## config.mk

```make
export PLATFORM = ihp-sg13g2
export DESIGN_NAME = decoder_scan
export DESIGN_NICKNAME = d
export VERILOG_FILES = /design/src/rtl/decoder_scan_pkg.sv /design/src/rtl/dwell_counter.sv /design/src/rtl/decoder_scan.sv
export SDC_FILE = /design/constraint.sdc
export NUM_CORES = 1
export LEC_CHECK = 0
export ABC_CLOCK_PERIOD_IN_PS = 1600
export BUFFER_PORTS_ARGS = -buffer_cell sg13g2_buf_2
export CAP_MARGIN = 20
export CORE_MARGIN = 25
export CORE_UTILIZATION = 50
export CTS_BUF_LIST = sg13g2_buf_8
export DETAILED_ROUTE_END_ITERATION = 8
export GPL_ROUTABILITY_DRIVEN = 0
export PLACE_DENSITY = 0.73
export SKIP_LAST_GASP = 1
export SLEW_MARGIN = 20
export SYNTH_ARGS = -nofsm -noshare
export SYNTH_HDL_FRONTEND = slang
export SYNTH_SLANG_ARGS = --single-unit
```

## constraint.sdc

```tcl
create_clock -name clk -period 1.6 [get_ports clk]
set_input_delay 0.08 -clock clk [delete_from_list [all_inputs] [get_ports clk]]
set_output_delay 0.08 -clock clk [all_outputs]
set_load 0.02 [all_outputs]
```

## src/rtl/decoder_scan_pkg.sv

```systemverilog
// decoder_scan_pkg: shared state encodings and mode constants for the scanning decoder.
package decoder_scan_pkg;
   typedef enum logic [1:0] {ST_IDLE, ST_DIRECT, ST_SCAN} state_t;
   localparam logic MODE_DIRECT = 1'b0;
   localparam logic MODE_SCAN = 1'b1;
endpackage

```

## src/rtl/dwell_counter.sv

```systemverilog
// dwell_counter: counts 0..limit; limit is resampled from dwell on every clear or reload.
module dwell_counter #(
   parameter int DWELL_W = 8
) (
   input  logic               clk,
   input  logic               rst,
   input  logic               clr,
   input  logic [DWELL_W-1:0] dwell,
   output logic               tc
);
   logic [DWELL_W-1:0] cnt, lim;
   assign tc = cnt == lim;
   always_ff @(posedge clk or posedge rst)
      if (rst) begin
         cnt <= '0;
         lim <= '0;
      end else if (clr || tc) begin
         cnt <= '0;
         lim <= dwell;
      end else
         cnt <= cnt + 1'b1;
endmodule

```

## src/rtl/decoder_scan.sv

```systemverilog
// decoder_scan: registered one-hot decoder with DIRECT index load and SCAN walking-one modes.
module decoder_scan
   import decoder_scan_pkg::*;
#(
   parameter int SEL_W = 2,
   parameter int DWELL_W = 8,
   parameter int ACTIVE_LOW = 0,
   localparam int N_OUT = 2**SEL_W
) (
   input  logic               clk,
   input  logic               rst,
   input  logic               en,
   input  logic               mode,
   input  logic               load,
   input  logic [SEL_W-1:0]   sel_in,
   input  logic [DWELL_W-1:0] dwell,
   output logic [N_OUT-1:0]   out,
   output logic [SEL_W-1:0]   out_idx,
   output logic               wrap
);
   localparam logic [N_OUT-1:0] INACTIVE = {N_OUT{ACTIVE_LOW != 0}};
   function automatic logic [N_OUT-1:0] onehot(input logic [SEL_W-1:0] i);
      return {{(N_OUT-1){1'b0}}, 1'b1} << i;
   endfunction
   state_t st, st_n;
   logic [SEL_W-1:0] idx_n;
   logic [N_OUT-1:0] out_n;
   logic wrap_n, clr, tc, scan, adv;
   dwell_counter #(.DWELL_W(DWELL_W)) u_cnt (
      .clk(clk),
      .rst(rst),
      .clr(clr),
      .dwell(dwell),
      .tc(tc)
   );
   // The counter only runs while already scanning; any other cycle (or a load) restarts the dwell.
   always_comb begin
      scan = en && mode == MODE_SCAN;
      adv = scan && st == ST_SCAN && tc && !load;
      clr = !(scan && st == ST_SCAN) || load;
      st_n = !en ? ST_IDLE : scan ? ST_SCAN : ST_DIRECT;
      idx_n = (en && load) ? sel_in : adv ? out_idx + 1'b1 : out_idx;
      wrap_n = adv && &out_idx;
      out_n = (en ? onehot(idx_n) : '0) ^ INACTIVE;
   end
   always_ff @(posedge clk or posedge rst)
      if (rst) begin
         st <= ST_IDLE;
         out_idx <= '0;
         out <= INACTIVE;
         wrap <= 1'b0;
      end else begin
         st <= st_n;
         out_idx <= idx_n;
         out <= out_n;
         wrap <= wrap_n;
      end
endmodule

```

## ihp-sg13g2_excerpts/config.mk

```make
# From ihp-sg13g2/config.mk (excerpt)
# The design's config.mk overrides what is set with ?=.
export DONT_USE_CELLS += \
sg13g2_lgcp_1 \
sg13g2_sighold \
sg13g2_slgcp_1 \
sg13g2_dfrbp_2
export IO_PLACER_V ?= Metal2
export IO_PLACER_H ?= Metal3
export CORE_MARGIN ?= 17.5
export PLACE_DENSITY ?= 0.65
export MIN_ROUTING_LAYER    ?= Metal2
export MAX_ROUTING_LAYER    ?= Metal5
```

## ihp-sg13g2_excerpts/tech.lef

```lef
# From ihp-sg13g2/lef/sg13g2_tech.lef (excerpt)
LAYER Metal1
  TYPE ROUTING ;
  DIRECTION HORIZONTAL ;
  PITCH 0.42 ;
  WIDTH 0.16 ;
END Metal1
LAYER Metal2
  TYPE ROUTING ;
  DIRECTION VERTICAL ;
  PITCH 0.48 ;
  WIDTH 0.20 ;
END Metal2
LAYER Metal3
  TYPE ROUTING ;
  DIRECTION HORIZONTAL ;
  PITCH 0.42 ;
  WIDTH 0.20 ;
END Metal3
LAYER Metal4
  TYPE ROUTING ;
  DIRECTION VERTICAL ;
  PITCH 0.48 ;
  WIDTH 0.20 ;
END Metal4
LAYER Metal5
  TYPE ROUTING ;
  DIRECTION HORIZONTAL ;
  PITCH 0.42 ;
  WIDTH 0.20 ;
END Metal5
# From ihp-sg13g2/lef/sg13g2_stdcell.lef (excerpt)
SITE CoreSite
  CLASS CORE ;
  SIZE 0.48 BY 3.78 ;
END CoreSite
```

## ihp-sg13g2_excerpts/setRC.tcl

```tcl
# From ihp-sg13g2/setRC.tcl (excerpt)
# kohm/um and pF/um, for estimates until the routed wires are extracted.
set_layer_rc -layer Metal2 -resistance 2.53519E-03 -capacitance 1.69121E-04
set_layer_rc -layer Metal3 -resistance 1.54329E-03 -capacitance 1.82832E-04
set_layer_rc -layer Metal4 -resistance 6.31424E-04 -capacitance 1.66454E-04
set_layer_rc -layer Metal5 -resistance 6.84051E-04 -capacitance 8.57431E-05
set_wire_rc -signal -resistance 2.07259E-03 -capacitance 1.73072E-04
set_wire_rc -clock -resistance 2.48603E-03 -capacitance 1.44812E-04
```

## ihp-sg13g2_excerpts/cells.lib

```liberty
/* An excerpt, not the whole library; the values are those that the flow read. It holds, for a
   selection of cell families, the type with the most instances after synthesis of run 1. It also
   covers part of the worst setup path after layout of run 1. Delay tables are given for some arcs
   of that path, cut to the rows and columns near its slews and loads. Where several tables fit an
   arc's edges, the slowest sets its delay; tables that set no delay on this path are left out. The
   other tables are samples, cut to their first index points. Everything else is left out. */
/* ihp-sg13g2/lib/sg13g2_stdcell_typ_1p20V_25C.lib */
library (sg13g2_stdcell_typ_1p20V_25C) {
  delay_model : table_lookup;
  capacitive_load_unit (1,pf);
  leakage_power_unit : "1pW";
  time_unit : "1ns";
  voltage_unit : "1V";
  nom_temperature : 25;
  nom_voltage : 1.2;
  operating_conditions (sg13g2_stdcell_typ_1p20V_25C) {
    process : 1;
    temperature : 25;
    voltage : 1.2;
  }
  lu_table_template (TIMING_DELAY_7x7ds1) {
    variable_1 : input_net_transition;
    variable_2 : total_output_net_capacitance;
  }
  power_lut_template (passive_POWER_7x1ds1) {
    variable_1 : input_transition_time;
  }
  cell (sg13g2_buf_1) {
    area : 7.2576;
    pin (X) {
      direction : "output";
      function : "A";
      timing () {
        related_pin : "A";
        timing_sense : positive_unate;
        timing_type : combinational;
        cell_rise (TIMING_DELAY_7x7ds1) {
          index_1 ("0.0186, 0.0966, 0.174, 0.3294");
          index_2 ("0.001, 0.0234, 0.039, 0.0648");
          values ( \
            "0.0497009, 0.115315, 0.158891, 0.230819", \
            "0.0829743, 0.149228, 0.192875, 0.26469", \
            "0.103788, 0.170779, 0.214343, 0.286279", \
            "0.132908, 0.202704, 0.246186, 0.317797" \
          );
        }
      }
    }
    pin (A) {
      direction : "input";
      capacitance : 0.00226339;
    }
  }
  cell (sg13g2_dfrbpq_1) {
    area : 48.9888;
    cell_leakage_power : 510.516;
    pin (Q) {
      direction : "output";
      function : "IQ";
      timing () {
        related_pin : "CLK";
        timing_sense : non_unate;
        timing_type : rising_edge;
        cell_fall (TIMING_DELAY_7x7ds1) {
          index_1 ("0.0186, 0.0966");
          index_2 ("0.0234, 0.039");
          values ( \
            "0.209118, 0.243731", \
            "0.246853, 0.281603" \
          );
        }
      }
    }
    pin (CLK) {
      direction : "input";
      capacitance : 0.00276968;
      internal_power () {
        rise_power (passive_POWER_7x1ds1) {
          index_1 ("0.0186, 0.0966, 0.174");
          values ( \
            "0.0110468, 0.0106605, 0.0106869" \
          );
        }
      }
    }
    pin (D) {
      direction : "input";
      capacitance : 0.00141962;
    }
    pin (RESET_B) {
      direction : "input";
      capacitance : 0.00508666;
    }
    ff (IQ,IQN) {
      clear : "RESET_B'";
      clocked_on : "CLK";
      next_state : "D";
    }
  }
  cell (sg13g2_mux2_2) {
    area : 19.9584;
    cell_leakage_power : 309.292;
    pin (X) {
      direction : "output";
      function : "(!S*A0)+(S*A1)";
    }
    pin (A0) {
      direction : "input";
      capacitance : 0.00277208;
    }
    pin (A1) {
      direction : "input";
      capacitance : 0.00287527;
    }
    pin (S) {
      direction : "input";
      capacitance : 0.00504218;
    }
  }
  cell (sg13g2_nand2_1) {
    area : 7.2576;
    cell_leakage_power : 81.2456;
    pin (Y) {
      direction : "output";
      function : "!(A*B)";
    }
    pin (A) {
      direction : "input";
      capacitance : 0.00288593;
    }
    pin (B) {
      direction : "input";
      capacitance : 0.00297812;
    }
  }
  cell (sg13g2_nand2_2) {
    area : 10.8864;
    pin (Y) {
      direction : "output";
      function : "!(A*B)";
      timing () {
        related_pin : "A";
        timing_sense : negative_unate;
        timing_type : combinational;
        cell_rise (TIMING_DELAY_7x7ds1) {
          index_1 ("0.0186, 0.0966");
          index_2 ("0.001, 0.0468");
          values ( \
            "0.0204448, 0.0866931", \
            "0.0389719, 0.129352" \
          );
        }
      }
      timing () {
        related_pin : "B";
        timing_sense : negative_unate;
        timing_type : combinational;
        cell_fall (TIMING_DELAY_7x7ds1) {
          index_1 ("0.0966, 0.174, 0.3294");
          index_2 ("0.001, 0.0468");
          values ( \
            "0.0573555, 0.170153", \
            "0.0707263, 0.201703", \
            "0.0874377, 0.253501" \
          );
        }
      }
    }
    pin (A) {
      direction : "input";
      capacitance : 0.00559162;
    }
    pin (B) {
      direction : "input";
      capacitance : 0.00571313;
    }
  }
  cell (sg13g2_nor2_1) {
    area : 7.2576;
    cell_leakage_power : 82.9235;
    pin (Y) {
      direction : "output";
      function : "!(A+B)";
      timing () {
        related_pin : "A";
        timing_sense : negative_unate;
        timing_type : combinational;
        cell_fall (TIMING_DELAY_7x7ds1) {
          index_1 ("0.0966, 0.174, 0.3294");
          index_2 ("0.001, 0.0234, 0.039");
          values ( \
            "0.0514367, 0.123247, 0.160424", \
            "0.0665129, 0.158645, 0.202051", \
            "0.0866908, 0.21205, 0.267323" \
          );
        }
      }
    }
    pin (A) {
      direction : "input";
      capacitance : 0.00304068;
    }
    pin (B) {
      direction : "input";
      capacitance : 0.00291906;
    }
  }
  cell (sg13g2_nor4_2) {
    area : 21.7728;
    pin (Y) {
      direction : "output";
      function : "!(A+B+C+D)";
      timing () {
        related_pin : "B";
        timing_sense : negative_unate;
        timing_type : combinational;
        cell_rise (TIMING_DELAY_7x7ds1) {
          index_1 ("0.0186, 0.0966");
          index_2 ("0.001, 0.0468");
          values ( \
            "0.106402, 0.381209", \
            "0.131772, 0.407908" \
          );
        }
      }
    }
    pin (A) {
      direction : "input";
      capacitance : 0.00575888;
    }
    pin (B) {
      direction : "input";
      capacitance : 0.00571716;
    }
    pin (C) {
      direction : "input";
      capacitance : 0.00567206;
    }
    pin (D) {
      direction : "input";
      capacitance : 0.00553397;
    }
  }
  cell (sg13g2_xor2_1) {
    area : 14.5152;
    cell_leakage_power : 184.817;
    pin (X) {
      direction : "output";
      function : "(A^B)";
      timing () {
        related_pin : "B";
        timing_sense : positive_unate;
        timing_type : combinational;
        when : "!A";
        cell_fall (TIMING_DELAY_7x7ds1) {
          index_1 ("0.0186, 0.0966");
          index_2 ("0.001, 0.0234");
          values ( \
            "0.0809645, 0.141876", \
            "0.112178, 0.174534" \
          );
        }
      }
    }
    pin (A) {
      direction : "input";
      capacitance : 0.00574527;
    }
    pin (B) {
      direction : "input";
      capacitance : 0.00513561;
    }
  }
}
```

# == Yosys cells after proc, flatten, opt, wreduce, memory -nomap -nowiden ==
# Index checks and enable logic that the tools add are counted.
# Widths: inputs -> output; s select.
# word_totals
ff_bits,25
latch_bits,0
ramBits,0
mem_bits_ro,0
out_inout_bits,7
elab_cells,28
memories,0
# classes
addsub,2
multipliers,0
div,0
n_lt_le_gt_ge,0
eq_ne,2
n_shift,1
muxes,6
bitwise_logic,0
n_reduce_logical,11
# op_table
op,count
$add 8x1->8 const B,1
$eq 8x8->1,1
$mux 2,4
$mux 8,1
$logic_and 1x1->1,6
$mux 4,1
$shl 1x2->4 const A,1
$add 2x1->2 const B,1
$eq 2x2->1 const B,1
$logic_not 1->1,2
$logic_or 1x1->1,2
$reduce_and 2->1,1

# == Longest topological paths before layout ==
# Gate-level depths: netlist of run 1.
# logic_depth
word_depth,8
mapped_depth,6
ltp_nobuf,5

# == Modules after synthesis ==
# Synthesis of run 1 repeated with hierarchy kept, for this count alone.
# hier_totals
hier_cells,102
hier_area_um2,2139.1
# by_module_without_submodules
module,n_inst,cells_per_inst,area_each_um2
dwell_counter,1,61,1382.6
decoder_scan,1,41,756.6

# == Worst setup path after synthesis of run 1 ==
# No wires, ideal clock.
# synth_timing
path_kind,reg-to-reg
startpoint,register u_cnt.cnt[0]
endpoint,register u_cnt.lim[0]
setup_ns,0.122
t_arrival_ns,0.994
required_time_ns,1.478
slack_ns,0.484
stages_incl_launch_ff,7
path_buffers,1
period_less_slack_ns,1.116
path_cell_list,dfrbpq_1 -> xor2_1 -> nor4_2 -> nand2_2 -> nand2_2 -> buf_8 -> mux2_1
# synth_between
elab_chain_len,2
# synth_lines
item,line_no,text
"start, declared",dwell_counter.sv:11,"logic [DWELL_W-1:0] cnt, lim;"
"start signal, assigned",dwell_counter.sv:21,cnt <= cnt + 1'b1;
$eq 8x8->1,dwell_counter.sv:12,assign tc = cnt == lim;
$logic_or 1x1->1,dwell_counter.sv:17,end else if (clr || tc) begin
"end signal, assigned",dwell_counter.sv:19,lim <= dwell;
"end, declared",dwell_counter.sv:11,
# Every way passes these cells.
# A chain may end at the register's enable or synchronous reset.

# == Worst setup path in the final report of run 1 ==
# layout_timing
startpoint,register u_cnt.cnt[0]
endpoint,register u_cnt.cnt[6]
# layout_between
elab_chain_len,3
# layout_lines
item,line_no
branches (longest 2 deep; another with $add 8x1->8),--
$mux 8 (*),dwell_counter.sv:17
# Every way passes the cells marked *.

# == The excerpt's cells in the synthesized netlist of run 1 ==
# synth_cell_usage
lib_cell,count,total_area_um2
dfrbpq_1,25,1224.7
xor2_1,12,174.2
nor2_1,9,65.3
mux2_2,7,139.7
nand2_1,7,50.8
nor4_2,2,43.5
nand2_2,2,21.8
other types (21),45,506.2
total,109,2226.3

# == Cell delays on the worst setup path of the routed design of run 1 ==
# Loads are pin plus wire capacitance. Wire resistance can move a delay away from a plain table lookup.
# layout_launch
path_kind,reg-to-reg
launch_clock_arrival_ns,0.1420
# layout_arcs
lib_cell,arc,edge_in_out,wire_delay_in_ns,input_slew_ns,load_pF,arc_delay_ns,t_out_ns
dfrbpq_1,CLK -> Q,rise -> fall,0.0000,0.0284,0.0268,0.2214,0.3634
xor2_1,B -> X,fall -> fall,0.0001,0.0879,0.0085,0.1294,0.4930
nor4_2,B -> Y,fall -> rise,0.0001,0.0810,0.0121,0.1934,0.6864
nand2_2,B -> Y,rise -> fall,0.0001,0.1605,0.0087,0.0899,0.7765
nand2_2,A -> Y,fall -> rise,0.0001,0.0588,0.0090,0.0436,0.8202
buf_1,A -> X,rise -> rise,0.0000,0.0351,0.0550,0.2102,1.0304
buf_1,A -> X,rise -> rise,0.0005,0.2282,0.0304,0.2014,1.2323
nor2_1,A -> Y,rise -> fall,0.0001,0.1306,0.0030,0.0652,1.2975
# layout_path_end
t_arrival_ns,1.2975
required_time_ns,1.6233
slack_ns,0.3257

==> qor.txt, run 1 <==
Min Clock Period, post-route: 1.274 ns
largest family of logic cells by synthesized area: simple AND/OR/NAND/NOR gates
XOR/XNOR Fraction of Synth Area: 9.780%
fmax: 784.8 MHz
Hold-fix buffers, CTS: 0
WP data arrival: 1.30 ns
post-CTS sizing: 0
CP max stage cell: dfrbpq_1
routed length per placed instance: 23.10 µm
maximum VDD drop: 4.187 mV
pins over their fanout limit: 0
PwrDens: 525.9 nW/µm²
Worst setup SP type: register
Setup violations, final: 0
highest-count cells in the layout ignoring fill and taps: dfrbpq_1 (25), buf_2 (21), xor2_1 (12)
Synth Register Bits: 25
post-synthesis cell area: 2226 µm²
Hold WS: 0.06519 ns
IO Pins: 22
number of nets in the layout: 157
fraction of final layout cells sized beyond drive strength 1: 27.27%
Core Box Area: 4257 µm²
Mapped Cells: 109
HPWL after DPL: 2662 µm
DRC violations left: 0
Largest delay share family, worst path: buffers and inverters
Fin Setup TNS: 0 ns
Hold WC Path Type: in -> reg
# port buffers: 21
Iter 0 DRT Violations: 47
GRT Overall Usage: 3.654%
initial core utilization: 52.30%
commonest non-fill, non-tap cell in the layout: dfrbpq_1
Vias: 850
Root Buffer: buf_8
die area: 13620 µm²
Final ANT Viol Nets: 0
commonest register cell after synthesis: dfrbpq_1
status: finished clean
clock latency on the worst-skew pair: 0.14 ns
Worst Path Buf+Inv: 2
routed vias/inst: 5.944
register area share after synthesis: 55.01%
Final Max Slew Viols: 0
Final Hold Viols: 0
row count: 17
# Taps: 0
TritonCTS Buffers: 5
Worst Setup Path Type: reg -> reg
Setup Skew: 0.002413 ns
vias in the first global route: 853
Setup crit end kind: register
Data required, critical path: 1.62 ns
Slowest Stage Delay on Critical Path: 0.22 ns
number of fill cells: 222
initial antenna violation count: 0
first-pass GRT wire length: 5493 µm
worst-path cell chain: xor2_1, nor4_2, nand2_2, nand2_2, buf_1, buf_1, nor2_1
Routed WL: 3304 µm
Layout area overhead: 15.32%
FF+latch area: 1225 µm²
Worst-Margin Slew: 0.2283 ns
largest net degree at the start of global routing: 9
# diodes: 0
post-synthesis compound-gate area fraction: 4.238%
Synthesized Nets: 124
worst-case clock buffer depth: 2
RSZ-0062 raised after global routing: no
synthesized-area fraction occupied by and/or/nand/nor cells: 19.64%
Synth warnings: 1
Synth cell types: 28
CTS tree: done
Die Ht: 116.7 µm
Die W: 116.7 µm
GRT overflow: 0
max-cap viol count: 0
post-synthesis mux area share: 8.720%
LEAKAGE: 120.0 nW
syn avg cell area: 20.42 µm²
CTS sink cnt: 25
Final period util: 79.64%
DR pass1 iterations: 4
# Post-CTS Setup Buffers: 0
Multi-input gate area: 943.5 µm²
H-tree levels: 2
crit path max fanout: 8
Slew headroom: 90.90%
clk slew on worst S/H paths: 0.03 ns
## cell type report
cell class	count	share of cell area (%)
flip-flops and latches	25	47.70
multi-input cells	78	36.75
repair buffers	29	9.682
clock buffers	5	4.594
clock inverters	3	0.6360
inverters	3	0.6360
## state kept, by name, indices dropped and copies added, names as in the netlist
| name | count |
|---|---|
| wrap | 1 |
| u_cnt.cnt | 8 |
| st | 2 |
| out | 4 |
| out_idx | 2 |
| u_cnt.lim | 8 |
## metrics by stage
step                instances  instance area (µm²)  worst slack (ns)  utilization [%]  total power, mW
floorplan                 109                 2226            0.4838                -           0.9402
global placement          135                 2433            0.3790            57.16           0.9712
detailed placement        135                 2433            0.3291            57.16           0.9737
CTS                       143                 2567            0.3253            60.32            1.362
global route              143                 2567            0.1964            60.32            1.393
finish                    143                 2567            0.3257            60.32            1.350
## path summary, 6_finish.rpt
check	slack, ns	cells after the start	end	start
min in group asynchronous	0.26	2	st[0]	rst
max in group asynchronous	1.05	3	u_cnt.cnt[1]	rst
setup / recovery	0.33	7	u_cnt.cnt[6]	u_cnt.cnt[0]
hold / removal	0.07	2	st[0]	mode
setup reg to reg	0.33	7	u_cnt.cnt[6]	u_cnt.cnt[0]
hold reg to reg	0.33	1	u_cnt.lim[0]	u_cnt.lim[0]
## power by group
group | internal (mW) | switching, mW | total, mW
Clock | 0.236 | 0.148 | 0.384
Sequential | 0.865 | 0.0100 | 0.875
Combinational | 0.0448 | 0.0467 | 0.0915
Total | 1.15 | 0.205 | 1.35
## synthesized netlist by cell type (3+ instances only)
cell type  count  area share [%]
mux2_2         7             6.3
dfrbpq_1      25              55
nand4_1        4             2.0
nand2_1        7             2.3
inv_1          3            0.73
mux2_1         3             2.4
xor2_1        12             7.8
nand3_1        4             1.6
nor2_1         9             2.9
o21ai_1        4             1.6
xnor2_1        3             2.0
and2_1         3             1.2
## kinds of logic (layout without fill, tap and decap cells)
family          Yosys count  in the layout
simple gates             44             44
xor+xnor                 15             15
compound gates            9              9
flops                    25             25
mux                      10             10
buf+inv                   6             40
## routing by layer
metal,share of wire [%],track usage (%),wire (µm)
Metal2,56,9.388,1849
Metal3,43,5.672,1431
Metal4,0.70,0,23
Metal5,0,0,0
Note: power is estimated with default switching activity, not from simulation.
==> run 2, diff against run 1 <==
- ABC_CLOCK_PERIOD_IN_PS: 1600 -> 1200
- clock period: 1.6 -> 1.2 ns (I/O delays scaled with it)
==> qor.txt, run 2 (synthesized netlist as in run 1, its figures left out) <==
first-pass GRT wire length: 5860 µm (was 5493 µm)
Final Max Slew Viols: 0 (unchanged)
Clock power frac: 28.6% (was 28.4%)
die area: 13620 µm² (unchanged)
initial core utilization: 52.30% (unchanged)
Vias: 869 (was 850)
crit path max fanout: 7 (was 8)
# Taps: 0 (unchanged)
vias in the first global route: 917 (was 853)
number of fill cells: 220 (was 222)
pins over their fanout limit: 0 (unchanged)
Iter 0 DRT Violations: 45 (was 47)
LEAKAGE: 117.1 nW (was 120.0 nW)
clock latency on the worst-skew pair: 0.14 ns (about the same)
number of nets in the layout: 160 (was 157)
Layout area overhead: 17.36% (was 15.32%)
GRT Overall Usage: 3.861% (was 3.654%)
WP data arrival: 1.14 ns (was 1.30 ns)
routed vias/inst: 5.952 (was 5.944)
Sw Ratio: 15.53% (was 15.15%)
Die Ht: 116.7 µm (unchanged)
routed length per placed instance: 24.58 µm (was 23.10 µm)
Routed WL: 3588 µm (was 3304 µm)
CTS tree: done (unchanged)
max-cap viol count: 0 (unchanged)
DP Worst Slack: 0.04940 ns (was 0.3291 ns)
largest net degree at the start of global routing: 9 (unchanged)
Final Hold Viols: 0 (unchanged)
row count: 17 (unchanged)
Setup Skew: 0.002506 ns (was 0.002413 ns)
highest-count cells in the layout ignoring fill and taps: dfrbpq_1 (25), buf_2 (21), xor2_1 (12) (unchanged)
fmax: 897.4 MHz (was 784.8 MHz)
CTS sink cnt: 25 (unchanged)
Core Box Area: 4257 µm² (unchanged)
initial antenna violation count: 0 (unchanged)
DR pass1 iterations: 4 (unchanged)
# port buffers: 21 (unchanged)
fraction of final layout cells sized beyond drive strength 1: 28.08% (was 27.27%)
Setup crit end kind: register (unchanged)
Fin Setup TNS: 0 ns (unchanged)
clk slew on worst S/H paths: 0.03 ns (about the same)
DRC violations left: 0 (unchanged)
final worst slack: 0.08566 ns (was 0.3257 ns)
TritonCTS Buffers: 5 (unchanged)
Pint: 1.529 mW (was 1.146 mW)
Seq pwr share: 64.5% (was 64.8%)
GRT overflow: 0 (unchanged)
Worst setup SP type: register (unchanged)
Final period util: 92.86% (was 79.64%)
worst-case clock buffer depth: 2 (unchanged)
NetSw: 0.2810 mW (was 0.2046 mW)
# diodes: 0 (unchanged)
maximum VDD drop: 4.618 mV (was 4.187 mV)
Comb power frac: 6.9% (was 6.8%)
Min Clock Period, post-route: 1.114 ns (was 1.274 ns)
commonest non-fill, non-tap cell in the layout: dfrbpq_1 (unchanged)
Final ANT Viol Nets: 0 (unchanged)
FF+latch area: 1225 µm² (unchanged)
PwrDens: 692.7 nW/µm² (was 525.9 nW/µm²)
Root Buffer: buf_8 (unchanged)
Hold WC Path Type: in -> reg (unchanged)
Die W: 116.7 µm (unchanged)
RSZ-0062 raised after global routing: no (unchanged)
HPWL after DPL: 2878 µm (was 2662 µm)
Worst-Margin Slew: 0.2275 ns (was 0.2283 ns)
Slew headroom: 90.93% (was 90.90%)
Multi-input gate area: 943.5 µm² (unchanged)
IO Pins: 22 (unchanged)
Worst Setup Path Type: reg -> reg (unchanged)
Setup violations, final: 0 (unchanged)
largest registers: u_cnt.cnt x8, u_cnt.lim x8, out x4 (unchanged)
Data required, critical path: 1.22 ns (was 1.62 ns)
Hold-fix buffers, CTS: 0 (unchanged)
H-tree levels: 2 (unchanged)
status: finished clean (unchanged)
## run 2: cell count changes in the layout (fill, tap and decap cells not counted), sizes merged
cell | before | now
buf | 34 | 37
## run 2: final timing paths
path                               from            to  cells past startpoint  slack [ns]
min                                mode         st[0]                      2        0.04
max in group asynchronous           rst        out[0]                      3        0.70
max                        u_cnt.cnt[5]  u_cnt.lim[4]                      6        0.09
max reg2reg                u_cnt.cnt[5]  u_cnt.lim[4]                      6        0.09
min reg2reg                u_cnt.lim[0]  u_cnt.lim[0]                      1        0.34
min in group asynchronous           rst  u_cnt.lim[0]                      2        0.20
## run 2: per-layer routing
layer,GRT usage (%),vias up,wire (µm)
Metal1,-,471,-
Metal3,6.061,14,1583
Metal5,0,-,0
Metal4,0,0,45
Metal2,9.830,384,1959
## run 2: power groups by stage
stage                     clock network [mW]  logic (mW)  registers, mW
after floorplan                            0      0.0725           1.18
after global placement                     0       0.123           1.18
after detailed placement                   0       0.126           1.18
after CTS                              0.530       0.126           1.17
after global routing                   0.559       0.139           1.17
final                                  0.518       0.125           1.17
## run 2: area by class of cell
| type | instances | share of cell area (%) |
|---|---|---|
| inverters | 3 | 0.6250 |
| clock buffers | 5 | 4.514 |
| repair buffers | 32 | 11.25 |
| flip-flops and latches | 25 | 46.87 |
| multi-input cells | 78 | 36.11 |
| clock inverters | 3 | 0.6250 |
## run 2: per-stage QoR
stage	area (µm²)	power [mW]	utilization (%)	hold WS (ns)	cells
after floorplan	2226	1.254	-	0.1129	109
after global placement	2471	1.298	58.06	0.1886	138
after detailed placement	2471	1.302	58.06	0.1913	138
after CTS	2605	1.823	61.21	0.03719	146
after global routing	2613	1.866	61.38	0.03734	146
final	2613	1.810	61.38	0.04306	146
## run 2: timing repair
action / in CTS / in global routing
gates resized for setup: 0 / 2
endpoints found under the setup margin: 0 / 6
endpoints found under the hold margin: 0 / 0
setup buffers: 0 / 0
## run 2: worst max-delay path: stages, from the launching register on
cell and delay (ns):
dfrbpq_1 0.21, xor2_1 0.13, nor4_2 0.19, nand2_2 0.10, nand2_2 0.09, buf_8 0.10, mux2_2 0.17
==> run 3, diff against run 2 <==
- PLACE_DENSITY: 0.73 -> 0.72
- REMOVE_ABC_BUFFERS: not set -> 1
==> qor.txt, run 3 (synthesized netlist as in run 1, its figures left out) <==
Placed Area: 2457 µm² (was 2471 µm²)
Final period util: 93.41% (was 92.86%)
number of nets in the layout: 159 (was 160)
Sw Ratio: 15.36% (was 15.53%)
RSZ-0062 raised after global routing: no (unchanged)
Setup Skew: 0.002584 ns (was 0.002506 ns)
# port buffers: 21 (unchanged)
first-pass GRT wire length: 5688 µm (was 5860 µm)
Vias: 833 (was 869)
commonest non-fill, non-tap cell in the layout: dfrbpq_1 (unchanged)
initial antenna violation count: 0 (unchanged)
post-route cell area: 2609 µm² (was 2613 µm²)
# Taps: 0 (unchanged)
highest-count cells in the layout ignoring fill and taps: dfrbpq_1 (25), buf_2 (23), xor2_1 (12) (was dfrbpq_1 (25), buf_2 (21), xor2_1 (12))
Final Max Slew Viols: 0 (unchanged)
Root Buffer: buf_8 (unchanged)
row count: 17 (unchanged)
clock latency on the worst-skew pair: 0.14 ns (about the same)
CTS tree: done (unchanged)
vias in the first global route: 897 (was 917)
# diodes: 0 (unchanged)
Seq pwr share: 64.5% (about the same)
Layout area overhead: 17.20% (was 17.36%)
Core Box Area: 4257 µm² (unchanged)
largest net degree at the start of global routing: 9 (unchanged)
Slew headroom: 91.85% (was 90.93%)
Setup violations, final: 0 (unchanged)
Clock power frac: 28.5% (was 28.6%)
Hold-fix buffers, CTS: 0 (unchanged)
NetSw: 0.2774 mW (was 0.2810 mW)
Pint: 1.529 mW (about the same)
Die Ht: 116.7 µm (unchanged)
crit path max fanout: 8 (was 7)
Worst setup SP type: register (unchanged)
die area: 13620 µm² (unchanged)
CTS sink cnt: 25 (unchanged)
initial core utilization: 52.30% (unchanged)
fmax: 892.1 MHz (was 897.4 MHz)
H-tree levels: 2 (unchanged)
worst-case clock buffer depth: 2 (unchanged)
GRT Overall Usage: 3.758% (was 3.861%)
clk slew on worst S/H paths: 0.03 ns (about the same)
Worst-Margin Slew: 0.2043 ns (was 0.2275 ns)
DR pass1 iterations: 4 (unchanged)
IO Pins: 22 (unchanged)
DRC violations left: 0 (unchanged)
Min Clock Period, post-route: 1.121 ns (was 1.114 ns)
Comb power frac: 6.9% (about the same)
TritonCTS Buffers: 5 (unchanged)
Iter 0 DRT Violations: 32 (was 45)
Data required, critical path: 1.21 ns (was 1.22 ns)
largest registers: u_cnt.cnt x8, u_cnt.lim x8, out x4 (unchanged)
routed vias/inst: 5.745 (was 5.952)
Hold WC Path Type: in -> reg (unchanged)
Setup crit end kind: register (unchanged)
HPWL after DPL: 2730 µm (was 2878 µm)
maximum VDD drop: 4.299 mV (was 4.618 mV)
WP data arrival: 1.13 ns (was 1.14 ns)
Worst Setup Path Type: reg -> reg (unchanged)
Routed WL: 3449 µm (was 3588 µm)
status: finished clean (unchanged)
PwrDens: 692.2 nW/µm² (was 692.7 nW/µm²)
Die W: 116.7 µm (unchanged)
fraction of final layout cells sized beyond drive strength 1: 29.66% (was 28.08%)
max-cap viol count: 0 (unchanged)
Final ANT Viol Nets: 0 (unchanged)
routed length per placed instance: 23.79 µm (was 24.58 µm)
Final Hold Viols: 0 (unchanged)
pins over their fanout limit: 0 (unchanged)
GRT overflow: 0 (unchanged)
LEAKAGE: 115.8 nW (was 117.1 nW)
Fin Setup TNS: 0 ns (unchanged)
run 3: changes by cell type in the layout (fill, tap and decap cells not counted), sizes merged:
cell and delta:
buf -1
run 3: metrics by stage:
stage	setup slack (ns)	utilization [%]	power (mW)	hold WS (ns)	instances
global placement	0.05759	57.72	1.296	0.1934	136
floorplan	0.08676	-	1.247	0.1129	106
detailed placement	0.03391	57.72	1.300	0.2000	136
CTS	0.02382	60.87	1.819	0.04519	144
global route	0.006338	61.30	1.865	0.05329	145
finish	0.07910	61.30	1.806	0.04614	145
run 3: worst max-delay path: stages (launching register included):
cell	delay, ns
dfrbpq_1	0.20
xor2_1	0.13
nor4_2	0.20
nand2_2	0.09
buf_2	0.13
or2_2	0.16
o21ai_1	0.09
run 3: cell type report:
type	count	area, µm²
Multi-Input combinational cell	78	950.7
Inverter	3	16.33
Fill cell	229	1647
Clock buffer	5	117.9
Sequential cell	25	1225
Clock inverter	3	16.33
Timing Repair Buffer	31	283.0
run 3: worst paths after layout:
check | start | endpoint | slack, ns | depth (start not counted)
setup reg to reg | u_cnt.cnt[4] | out[0] | 0.08 | 6
hold reg to reg | u_cnt.lim[1] | u_cnt.lim[1] | 0.33 | 1
hold / removal | mode | st[0] | 0.05 | 2
min in group asynchronous | rst | u_cnt.cnt[6] | 0.25 | 2
setup / recovery | u_cnt.cnt[4] | out[0] | 0.08 | 6
max in group asynchronous | rst | u_cnt.cnt[3] | 0.67 | 3
run 3: per-layer routing:
layer	track usage, %	routed length [µm]
Metal2	9.864	1958
Metal5	0	0
Metal3	5.672	1448
Metal4	0	42
run 3: power by group through the flow:
stage | sequential (mW) | combinational, mW | clock (mW)
floorplan | 1.18 | 0.0663 | 0
global placement | 1.17 | 0.122 | 0
detailed placement | 1.18 | 0.124 | 0
CTS | 1.17 | 0.125 | 0.528
global route | 1.17 | 0.140 | 0.557
finish | 1.17 | 0.125 | 0.515
run 3: timing repair:
item                                    4_1_cts  5_1_grt
endpoints found under the hold margin         0        0
gates resized for setup                       0        2
setup buffers                                 0        1
endpoints found under the setup margin        0       10
